--- src/rtl/parity_scrub_pkg.sv ---
// Shared types for the parity scrub controller: arbiter FSM states and
// the source tag carried alongside each outstanding RAM read.
package parity_scrub_pkg;

    typedef enum logic [1:0] {
        IDLE  = 2'd0,
        PEND  = 2'd1,
        FORCE = 2'd2
    } scrub_state_t;

    typedef enum logic {
        SRC_USER  = 1'b0,
        SRC_SCRUB = 1'b1
    } read_src_t;

endpackage

--- src/rtl/parity_scrub_ctrl_check.sv ---
// parity_check: even-parity check of a returned RAM word. err is high when
// the XOR of the data bits disagrees with the stored parity bit.
module parity_check #(
    parameter int DATA_W = 32
) (
    input  logic [DATA_W-1:0] data,
    input  logic              parity,
    output logic              err
);

    assign err = ((^data) != parity);

endmodule

--- src/rtl/parity_scrub_ctrl.sv ---
// parity_scrub_ctrl: shares one single-port parity-protected RAM between a
// user read port and a periodic background scrubber, checks parity on every
// returned word and logs scrub failures.
// Optional macro SCRUB_STARVE_GUARD_EN: adds the FORCE state and wait counter
// so a pending scrub cannot be starved by a continuous user request.
module parity_scrub_ctrl
    import parity_scrub_pkg::*;
#(
    parameter int DATA_W         = 32,
    parameter int ADDR_W         = 8,
    parameter int SCRUB_INTERVAL = 256,
    parameter int STARVE_LIMIT   = 16,
    parameter int CNT_W          = 8
) (
    input  logic              clk,
    input  logic              reset,
    input  logic              user_req,
    input  logic [ADDR_W-1:0] user_addr,
    output logic              user_gnt,
    output logic              user_rvalid,
    output logic [DATA_W-1:0] user_rdata,
    output logic              user_perr,
    output logic              mem_rd_en,
    output logic [ADDR_W-1:0] mem_addr,
    input  logic [DATA_W-1:0] mem_rd_data,
    input  logic              mem_rd_parity,
    output logic              err_irq,
    output logic [ADDR_W-1:0] err_addr,
    output logic [CNT_W-1:0]  err_count,
    input  logic              err_clr,
    output logic              sweep_done
);

    localparam int INT_W = (SCRUB_INTERVAL > 1) ? $clog2(SCRUB_INTERVAL) : 1;

    logic [INT_W-1:0]  int_cnt_reg;
    logic              expire;
    scrub_state_t      state_reg;
    scrub_state_t      state_next;
    logic              scrub_gnt;
    logic [ADDR_W-1:0] scrub_addr_reg;
    logic              tag_valid_reg;
    read_src_t         tag_src_reg;
    logic [ADDR_W-1:0] tag_addr_reg;
    logic              rd_err;
    logic              user_done;
    logic              scrub_fail;

    assign expire = (int_cnt_reg == INT_W'(SCRUB_INTERVAL - 1));

    // Free-running interval counter; restarts at once, independent of the grant
    always_ff @(posedge clk) begin
        if (reset || expire) begin
            int_cnt_reg <= '0;
        end else begin
            int_cnt_reg <= int_cnt_reg + 1'b1;
        end
    end

    // Arbiter state register
    always_ff @(posedge clk) begin
        if (reset) begin
            state_reg <= IDLE;
        end else begin
            state_reg <= state_next;
        end
    end

`ifdef SCRUB_STARVE_GUARD_EN
    localparam int WAIT_W = $clog2(STARVE_LIMIT + 1);

    logic [WAIT_W-1:0] wait_reg;
    logic [WAIT_W-1:0] wait_next;

    // Starvation wait counter register
    always_ff @(posedge clk) begin
        if (reset) begin
            wait_reg <= '0;
        end else begin
            wait_reg <= wait_next;
        end
    end
`else
    // Strict user priority: the starvation limit has no effect in this build.
    logic unused_starve_limit;
    assign unused_starve_limit = (STARVE_LIMIT != 0);
`endif

    // Next-state logic; an expiry while a scrub is already pending is dropped
    always_comb begin
        state_next = state_reg;
`ifdef SCRUB_STARVE_GUARD_EN
        wait_next  = wait_reg;
`endif
        case (state_reg)
            IDLE: begin
                if (expire) begin
                    state_next = PEND;
                end
            end
            PEND: begin
                if (!user_req) begin
                    state_next = IDLE;
`ifdef SCRUB_STARVE_GUARD_EN
                    wait_next  = '0;
                end else begin
                    wait_next = wait_reg + 1'b1;
                    if (wait_reg == WAIT_W'(STARVE_LIMIT - 1)) begin
                        state_next = FORCE;
                    end
`endif
                end
            end
            FORCE: begin
                state_next = IDLE;
`ifdef SCRUB_STARVE_GUARD_EN
                wait_next  = '0;
`endif
            end
            default: state_next = IDLE;
        endcase
    end

    // Grant decode; no read is accepted while reset is asserted
    always_comb begin
        user_gnt  = 1'b0;
        scrub_gnt = 1'b0;
        if (!reset) begin
            case (state_reg)
                IDLE:    user_gnt = user_req;
                PEND: begin
                    user_gnt  = user_req;
                    scrub_gnt = !user_req;
                end
                FORCE:   scrub_gnt = 1'b1;
                default: ;
            endcase
        end
    end

    assign mem_rd_en  = user_gnt | scrub_gnt;
    assign mem_addr   = scrub_gnt ? scrub_addr_reg : (user_gnt ? user_addr : '0);
    assign sweep_done = scrub_gnt && (scrub_addr_reg == '1);

    // Scrub address walks the whole RAM and wraps naturally
    always_ff @(posedge clk) begin
        if (reset) begin
            scrub_addr_reg <= '0;
        end else if (scrub_gnt) begin
            scrub_addr_reg <= scrub_addr_reg + 1'b1;
        end
    end

    // One-entry tag: who issued the read now returning from the RAM
    always_ff @(posedge clk) begin
        if (reset) begin
            tag_valid_reg <= 1'b0;
            tag_src_reg   <= SRC_USER;
            tag_addr_reg  <= '0;
        end else begin
            tag_valid_reg <= mem_rd_en;
            tag_src_reg   <= scrub_gnt ? SRC_SCRUB : SRC_USER;
            tag_addr_reg  <= mem_addr;
        end
    end

    parity_check #(
        .DATA_W (DATA_W)
    ) u_parity_check (
        .data   (mem_rd_data),
        .parity (mem_rd_parity),
        .err    (rd_err)
    );

    assign user_done  = tag_valid_reg && (tag_src_reg == SRC_USER);
    assign scrub_fail = tag_valid_reg && (tag_src_reg == SRC_SCRUB) && rd_err;

    // User response register; scrub returns leave it untouched
    always_ff @(posedge clk) begin
        if (reset) begin
            user_rvalid <= 1'b0;
            user_rdata  <= '0;
            user_perr   <= 1'b0;
        end else begin
            user_rvalid <= user_done;
            if (user_done) begin
                user_rdata <= mem_rd_data;
                user_perr  <= rd_err;
            end
        end
    end

    // Scrub error log; a failure arriving with err_clr restarts the log with it
    always_ff @(posedge clk) begin
        if (reset) begin
            err_irq   <= 1'b0;
            err_addr  <= '0;
            err_count <= '0;
        end else if (scrub_fail) begin
            err_irq <= 1'b1;
            if (err_clr || (err_count == '0)) begin
                err_addr  <= tag_addr_reg;
                err_count <= CNT_W'(1);
            end else if (err_count != '1) begin
                err_count <= err_count + 1'b1;
            end
        end else if (err_clr) begin
            err_irq   <= 1'b0;
            err_addr  <= '0;
            err_count <= '0;
        end
    end

endmodule

--- config.mk ---
export PLATFORM = ihp-sg13g2
export DESIGN_NAME = parity_scrub_ctrl
export DESIGN_NICKNAME = d
export VERILOG_FILES = /design/src/rtl/parity_scrub_pkg.sv /design/src/rtl/parity_scrub_ctrl_check.sv /design/src/rtl/parity_scrub_ctrl.sv
export SDC_FILE = /design/constraint.sdc
export NUM_CORES = 1
export LEC_CHECK = 0
export BUFFER_PORTS_ARGS = -buffer_cell sg13g2_buf_1
export CORE_AREA = 24 24 145 148
export DETAILED_ROUTE_END_ITERATION = 10
export DIE_AREA = 0 0 169 172
export PLACE_DENSITY_LB_ADDON = 0.12
export SLEW_MARGIN = 20
export SYNTH_ARGS = -nofsm -noshare
export SYNTH_HDL_FRONTEND = slang
export SYNTH_HIERARCHICAL = 1
export SYNTH_SLANG_ARGS = --single-unit
--- constraint.sdc ---
create_clock -name clk -period 1.4 [get_ports clk]
set_input_delay 0.14 -clock clk [delete_from_list [all_inputs] [get_ports clk]]
set_output_delay 0.14 -clock clk [all_outputs]
set_load 0.02 [all_outputs]
==> impl_results.md, run 1 <==
* Status: finished with violations
* Failing checks: max-fanout violations
* Synthesized instance count at 400
* Die H at around 170 µm
* Clk pin slew, worst setup/hold paths at around 30 ps
* Biggest register: user_rdata
* Number of H-tree levels at 4
* Register area share after synthesis at 0.553
* Top cells by area in the synthesized netlist: dfrbpq_1, nand2_1, xnor2_1
* Die width at 169 µm
* FF+latch count, synth at 78
* Share of post-route cells with drive strength above 1 at 0.0696
* Routed vias/inst at a little over 5
* Leading post-synthesis cells by instance count: dfrbpq_1, nand2_1, a21oi_1, xnor2_1, nand3_1
* Largest net degree at the start of global routing at 17
* Critical path type: in2reg
* Crit path max-delay family: XOR/XNOR gates
* Area delta synth->final at 34.1%
* Post-synthesis cell type count at 29
* Crit start category: primary input
* Boundary Pins at 107
* Vias in the first global route at about 3.4k
* Wire length per cell at around 21 µm
* Synth top area share at 0.553
* Syn avg cell area at between 15 and 20 µm²
* DIE AREA at 29100 µm²
* Final-report max-slew violation count at 0
* Global-route wire length before repair at 21900 µm
* # port buffers at roughly 110
* CTS tree: built
* Initial core utilization at 0.472
* Top_reg_cell synth: dfrbpq_1
* CP Cell Sequence: buf_16 > xnor2_1 > xnor2_1 > xnor2_1 > xnor2_1 > xnor2_1 > xnor2_1 > and3_2 > and2_2 > buf_8 > nand4_1 > nand3_1
* RSZ-0062 raised after global routing: true
* Max reg flops at 32
* DP HPWL at approximately 11000 µm
* GPL Wtd Cong at 0.513
* Gr ovfl total at 0
* GRT Total Usage at 0.0667
* Tapcells at 0
* Total placed cells including tap cells at 623
* IR drop worst, VDD at 12.8 mV
* Most frequent cell after synthesis: dfrbpq_1
* Nets at approximately 700
* CTS max path bufs at 2
* Buf+Inv Stages, Crit Path at 2
* Routed Metal3 length at 5540 µm
* Sink Count at 78
* Rows at 32
* # fillers at 783
* Initial antenna violation count at 0
* Period utilization at 0.983
* Crit-path max FO at 6
* Routed wl Metal4 at 158 µm
* Iter 0 DRT Violations at 130
* Final setup viols at 0
* Worst hold path class: in2reg
* Fin worst setup slack at 23.3 ps
* Arr. time, crit path at 1580 ps
* Cell area after synthesis at 6900 µm²
* Min cycle time layout at between 1000 and 1500 ps
* Max-fanout violation count at 1
* Routed Metal2 length at 8180 µm
* Max Cap Violations at 0
* Root Driver: buf_4
* Antenna viol nets, final at 0
* Final WL at 13900 µm
* Slew HR at 0.862
* Final hold vios at 0
* Via count at 3326
* Ys Warns at 4
* CP peak stage delay at ~200 ps
* First-pass DRT Iterations at 4
* PD cells at 542 nW/µm²
* Number of diodes at 0
* LEAKAGE at roughly 380 nW
* Num CTS Buffers at 17
* Clk Latency, worst-skew pair at ~330 ps
* Achievable Freq at 0.726 GHz
* Critical Path RT at 1610 ps
* Synth area leader: dfrbpq_1
* Non-Filler Instances at 661
* Worst-margin pin slew at 346 ps
* Crit path max-delay cell type: and3_2
* Final Skew at 8.84 ps
* Core ar. at 14600 µm²
* Final core occ at 0.633
* Crit path top cell by count: xnor2_1
* CP Capture Type: flip-flop
* Pre-CTS WS at -394 ps
* DRC Markers at 0
-- layout by cell type (no fill, tap or decap), types with 9 or more instances in the layout --
cell,netlist,routed
o21ai_1,14,14
tiehi,1,78
nand3_1,30,30
xor2_1,9,9
inv_1,17,19
dfrbpq_1,78,76
buf_1,16,165
a21o_1,17,16
a21oi_1,38,38
buf_8,0,20
xnor2_1,36,36
nand4_1,12,12
nor2_1,18,18
nand2_1,75,75
-- tightest hold or removal path, stage by stage --
cell,delay (ps)
buf_1,70
nand2_1,40
a21oi_1,60
-- stage by stage --
step	power [W]	hold WS [ps]	area (µm²)	TNS, ps
finish	0.00502	13.0	9260	0
global route	0.00521	5.20	9260	-671
CTS	0.00505	5.57	9090	0
detailed placement	0.00360	275	8520	-5820
global placement	0.00359	272	8520	-4760
floorplan	0.00343	246	7490	-631
-- cell type report --
class                      instances  area, µm²  share of cell area
clock buffer                      17        392              0.0423
clock inverter                     2       10.9             0.00118
inverter                          17       92.5             0.00999
multi-input combinational        282       2810               0.304
sequential                        78       3820               0.413
tie                               78        566              0.0611
timing repair buffer             187       1560               0.168
-- timing repair --
action                     4_1_cts  5_1_grt
pin swaps                        4       16
hold buffers                     7        0
setup buffers                    6        6
gates resized for setup          3       17
hold endpoints to repair         7        0
setup endpoints to repair       21       22
-- path summary, 6_finish.rpt --
check	end	slack (ps)	startpoint	cells past startpoint
max	err_count[5]	20	mem_rd_data[29]	12
min	user_rdata[2]	10	mem_rd_data[2]	3
max reg2reg	err_addr[3]	300	err_count[1]	6
min reg2reg	err_addr[5]	280	tag_addr_reg[5]	2
-- power by group --
| group | internal, W | switching, W |
|---|---|---|
| logic | 0.000206 | 0.000265 |
| registers | 0.00310 | 0.0000205 |
| clock network | 0.000864 | 0.000566 |
-- cells by family after synthesis --
logic type,Yosys count,share of synthesized area
DFF,78,0.553
muxes,1,0.00263
AOI/OAI and AO/OA,70,0.101
xor gates and xnor gates,45,0.0946
and+or+nand+nor,166,0.208
buffers and inverters,39,0.0389
other,1,0.00105
-- layer usage --
layer / GRT usage / share of wire / vias to the layer above
Metal1: - / - / 1843
Metal2: 0.182 / 0.59 / 1439
Metal3: 0.0959 / 0.40 / 44
Metal4: 0 / 0.011 / 0
Metal5: 0 / 0 / -
No activity file was read; power rests on OpenSTA's default activity.
==> run 2, diff against run 1 <==
--- a/config.mk
+++ b/config.mk
@@ -9,7 +9,7 @@
 export CORE_AREA = 24 24 145 148
 export DETAILED_ROUTE_END_ITERATION = 10
 export DIE_AREA = 0 0 169 172
-export PLACE_DENSITY_LB_ADDON = 0.12
+export PLACE_DENSITY = 0.87
 export SLEW_MARGIN = 20
 export SYNTH_ARGS = -nofsm -noshare
 export SYNTH_HDL_FRONTEND = slang
==> run 2 against run 1 <==
- the flow still finishes with violations (max-fanout violations)
- cell count down 1.1%
- maximum frequency up 0.17%
- sequential power barely moved
- via count rose by 3.6%
- sequential cell count unchanged
- die area did not move
- critical path depth unchanged
- utilization fell by 0.25 points
- clock skew down 5.4 ps
- combinational power rose by 2%
- critical path type unchanged
- largest power group unchanged
==> impl_results.md, run 2 (synthesized netlist as in run 1, its figures left out) <==
* Status: finished with violations
* Failing checks: max-fanout violations
* Worst hold path class: in2reg
* Min cycle time layout at around 1400 ps
* Clk Latency, worst-skew pair at 330 ps
* Die width at ~170 µm
* DP HPWL at 12000 µm
* DRC Markers at 0
* PD cells at 545 nW/µm²
* Fin worst setup slack at 25.6 ps
* Clk pin slew, worst setup/hold paths at 30 ps
* Num CTS Buffers at 17
* Final Skew at 3.40 ps
* Sink Count at 78
* CTS tree: built
* Routed vias/inst at 5.27
* Slew HR at 0.890
* Crit start category: primary input
* Number of H-tree levels at 4
* # port buffers at 106
* Area delta synth->final at 33.6%
* Max reg flops at 32
* Final-report max-slew violation count at 0
* Antenna viol nets, final at 0
* First-pass DRT Iterations at 4
* CP Capture Type: flip-flop
* Final hold vios at 0
* Period utilization at 0.982
* Final setup viols at 0
* Worst reg2reg path depth at 4
* Iter 0 DRT Violations at 258
* LEAKAGE at just under 400 nW
* WHS at about 14 ps
* Global-route wire length before repair at approximately 23000 µm
* Critical Path RT at around 1600 ps
* IR drop worst, VDD at 16.0 mV
* Boundary Pins at 107
* Hold Path Stages at 3
* Rows at 32
* Max-fanout violation count at 1
* Largest net degree at the start of global routing at 17
* GRT Total Usage at 0.0706
* DIE AREA at 29100 µm²
* Root Driver: buf_4
* RSZ-0062 raised after global routing: true
* Setup tns final at 0 ps
* Share of post-route cells with drive strength above 1 at 0.0765
* Max Cap Violations at 0
* Via count at about 3.4k
* Total placed cells including tap cells at about 620
* Achievable Freq at 0.728 GHz
* Worst-margin pin slew at ~280 ps
* Number of diodes at 0
* Die H at 172 µm
* Core ar. at 14600 µm²
* Initial antenna violation count at 0
* Final WL at 14800 µm
* Critical path type: in2reg
* GPL Wtd Cong at 0.506
* Crit-path max FO at 5
* Commonest non-fill, non-tap cells in the layout: buf_1, tiehi, dfrbpq_1
* Pre-CTS WS at -343 ps
* Vias in the first global route at roughly 3.5k
* Tapcells at 0
* Initial core utilization at 0.472
* Most common cell after layout, fill and taps aside: buf_1
* Non-Filler Instances at 654
* CTS max path bufs at 2
* Wire length per cell at 22.6 µm
* Biggest register: user_rdata
* Arr. time, crit path at 1580 ps
* Gr ovfl total at 0
* Nets at about 700
## run 2: power breakdown
part	internal, W	switching, W	total, W
Sequential	0.00310	0.0000220	0.00312
Combinational	0.000211	0.000269	0.000481
Clock	0.000864	0.000563	0.00143
## run 2: worst paths after layout
kind / end / slack [ps] / startpoint
max reg2reg: err_count[7] / 320 / err_count[2]
min reg2reg: err_addr[1] / 280 / tag_addr_reg[1]
min: user_rdata[1] / 10 / mem_rd_data[1]
max: err_count[5] / 30 / mem_rd_data[14]
## run 2: worst max-delay path, stage by stage
cell     delay [ps]
buf_1            80
xnor2_1         120
xnor2_1         130
xnor2_1         120
xnor2_1         150
xnor2_1         140
xnor2_1         130
and3_2          200
and2_2          130
buf_1            70
nand4_1         120
nand3_1          60
## run 2: per-stage QoR
stage           util  cell area (µm²)  power (W)
3_5_place_dp   0.584             8540    0.00360
4_1_cts        0.619             9060    0.00504
6_report       0.630             9220    0.00503
2_1_floorplan      -             7490    0.00343
5_1_grt        0.630             9220    0.00521
3_3_place_gp   0.584             8540    0.00359
## run 2: final cells by class
class                           instances  area, µm²
Multi-Input combinational cell        282       2810
Fill cell                             761       5410
Clock inverter                          2       10.9
Sequential cell                        78       3820
Clock buffer                           17        392
Timing Repair Buffer                  180       1520
Inverter                               17       92.5
Tie cell                               78        566
## run 2: per-layer routing
metal	track usage	wire length, µm	up-vias
Metal4	0.00285	784	0
Metal5	0	0	-
Metal3	0.0893	5100	93
Metal1	-	-	1828
Metal2	0.206	8890	1525
## run 2: what timing repair did
item,in CTS,in global routing
pin swaps,1,22
hold buffers,5,0
endpoints found under the setup margin,5,19
endpoints found under the hold margin,5,0
setup buffers,3,3
gates resized for setup,1,28
==> run 3, diff against run 2 <==
==> constraint.sdc (replaced) <==
create_clock -name clk -period 1.2 [get_ports clk]
set_input_delay 0.06 -clock clk [delete_from_list [all_inputs] [get_ports clk]]
set_output_delay 0.06 -clock clk [all_outputs]
set_load 0.02 [all_outputs]
==> run 3 against run 2 <==
- the flow finishes with violations (max-fanout violations, negative setup slack)
- sequential cell count did not move
- cell count rose by 8.0%
- total power up 19%
- sequential share of layout area fell by 4.0 points
- largest cell class unchanged
- first-iteration DRC count rose by 6.2%
- count of clock-buffer cells in the layout stayed put
- setup slack got worse by 160 ps
- global-route usage up 1.3 points
==> impl_results.md, run 3 (synthesized netlist as in run 1, its figures left out) <==
* CTS max path bufs at 2
* LEAKAGE at 358 nW
* Die H at 172 µm
* Hold Path Stages at 3
* Max reg flops at 32
* Worst hold path class: in2reg
* Setup tns final at -955 ps
* Crit start category: primary input
* # fillers at 645
* Non-Filler Instances at about 710
* Failing checks: max-fanout violations, negative setup slack
* Most common cell after layout, fill and taps aside: buf_1
* Most used routing layer: Metal2
* Num CTS Buffers at 17
* Logic pwr share at 0.114
* RSZ-0062 raised after global routing: true
* Max Cap Violations at 0
* Period utilization at 1.11
* Global-route wire length before repair at 26800 µm
* WHS at 111 ps
* Fin worst setup slack at -134 ps
* Boundary Pins at 107
* Status: finished with violations
* Number of diodes at 0
* Iter 0 DRT Violations at 274
* Critical Path RT at 1400 ps
* Share of post-route cells with drive strength above 1 at 0.108
* Routed wl Metal4 at 1830 µm
* Worst reg2reg endpoint: scrub_addr_reg[7]
* Final instance area at 10200 µm²
* Worst reg2reg path depth at 6
* PD cells at 587 nW/µm²
* Antenna viol nets, final at 0
* Worst-margin pin slew at 277 ps
* Wire length per cell at approximately 26 µm
* R2R setup slack at roughly 10 ps
* Largest net degree at the start of global routing at 17
* Clk Latency, worst-skew pair at 330 ps
* Via count at 3917
* Achievable Freq at 0.750 GHz
* Sw Share at 0.173
* Sequential share of power at 0.607
* Gr ovfl total at 0
* Pint at 0.00496 W
* GR Metal4 Demand/Resource at 0.0157
* Routed Metal2 length at 10800 µm
* GPL Wtd Cong at 0.512
* DP HPWL at 12400 µm
* Crit-path max FO at 6
* Routed Metal3 length at 5700 µm
* GRT Metal2 Usage at 0.247
* Commonest non-fill, non-tap cells in the layout: buf_1, tiehi, dfrbpq_1
* Final Skew at roughly 4.7 ps
* CTS tree: built
* Initial antenna violation count at 0
* Slew HR at 0.890
* Final WL at 18300 µm
* Reg-to-reg startpoint: scrub_addr_reg[2]
* DIE AREA at about 29000 µm²
* # port buffers at 106
* DRC Markers at 0
* Nets at 751
* Initial core utilization at 0.472
* Rows at 32
* Arr. time, crit path at 1540 ps
* Die width at around 170 µm
* Biggest register: user_rdata
* Vias in the first global route at ~3.8k
* Critical Path Sink: err_count[5]
* NetSw at between 0.001 and 0.0015 W
* Final setup viols at 19
* GRT Total Usage at 0.0837
* Critical path type: in2reg
* Total placed cells including tap cells at just over 600
* Max-fanout violation count at 1
* CP Capture Type: flip-flop
* Root Driver: buf_4
* Routed vias/inst at approximately 5.5
* Global routing usage on Metal3 at 0.0940
* IR drop worst, VDD at between 7 and 8 mV
* Number of H-tree levels at 4
* Min cycle time layout at 1330 ps
* Final hold vios at 0
* Core ar. at roughly 15000 µm²
* Tapcells at 0
* Final core occ at 0.699
* Area delta synth->final at 48.1%
* Worst Setup SP: mem_rd_data[17]
* Post-place instance area at approximately 8500 µm²
* First-pass DRT Iterations at 4
* Clk pwr share at 0.279
* Final-report max-slew violation count at 0
* Clk pin slew, worst setup/hold paths at 30 ps
* Sink Count at 78
[run 3: power groups by stage]
stage	clock network [W]	registers, W	logic [W]
after floorplan	0	0.00370	0.000294
after global placement	0	0.00367	0.000518
after detailed placement	0	0.00368	0.000531
after CTS	0.00170	0.00364	0.000661
after global routing	0.00182	0.00365	0.000754
final	0.00167	0.00364	0.000686
[run 3: final cells by class]
type,instances,area [µm²],area share
Sequential cell,78,3830,0.374
Clock buffer,17,392,0.0383
Clock inverter,2,10.9,0.00106
Timing Repair Buffer,232,2510,0.246
Tie cell,78,566,0.0554
Multi-Input combinational cell,282,2820,0.276
Inverter,17,92.5,0.00905
[run 3: repair_timing]
action	4_1_cts	5_1_grt
hold buffers	42	0
cloned	0	0
gates resized for setup	58	11
pin swaps	24	15
endpoints found under the hold margin	44	0
setup buffers	12	15
endpoints found under the setup margin	25	27
[run 3: metrics by stage]
stage                     total power [W]  worst slack [ps]
after global placement            0.00419              -392
after floorplan                   0.00400              -187
after detailed placement          0.00421              -450
final                             0.00600              -134
after CTS                         0.00600             -46.3
after global routing              0.00622              -222
[run 3: worst min-delay path by stage]
stage                         startpoint  slack [ps]           endpoint
final                              reset         110     user_rdata[27]
after global routing            user_req          90  scrub_addr_reg[0]
after CTS                       user_req          20  scrub_addr_reg[0]
after detailed placement    user_addr[5]         240    tag_addr_reg[5]
after global placement      user_addr[5]         240    tag_addr_reg[5]
after floorplan           mem_rd_data[0]         170      user_rdata[0]
[run 3: per-layer routing]
metal	vias to the layer above	part of all wire
Metal1	1935	-
Metal3	222	0.31
Metal5	-	0.0017
Metal4	3	0.10
Metal2	1757	0.59
[run 3: critical path, cell delays in order]
cell	delay (ps)
buf_2	60
xor2_1	140
xnor2_1	120
xnor2_1	130
xnor2_1	120
xnor2_1	130
xnor2_1	120
and3_2	200
and2_2	140
buf_8	80
nand4_1	140
nand3_1	80
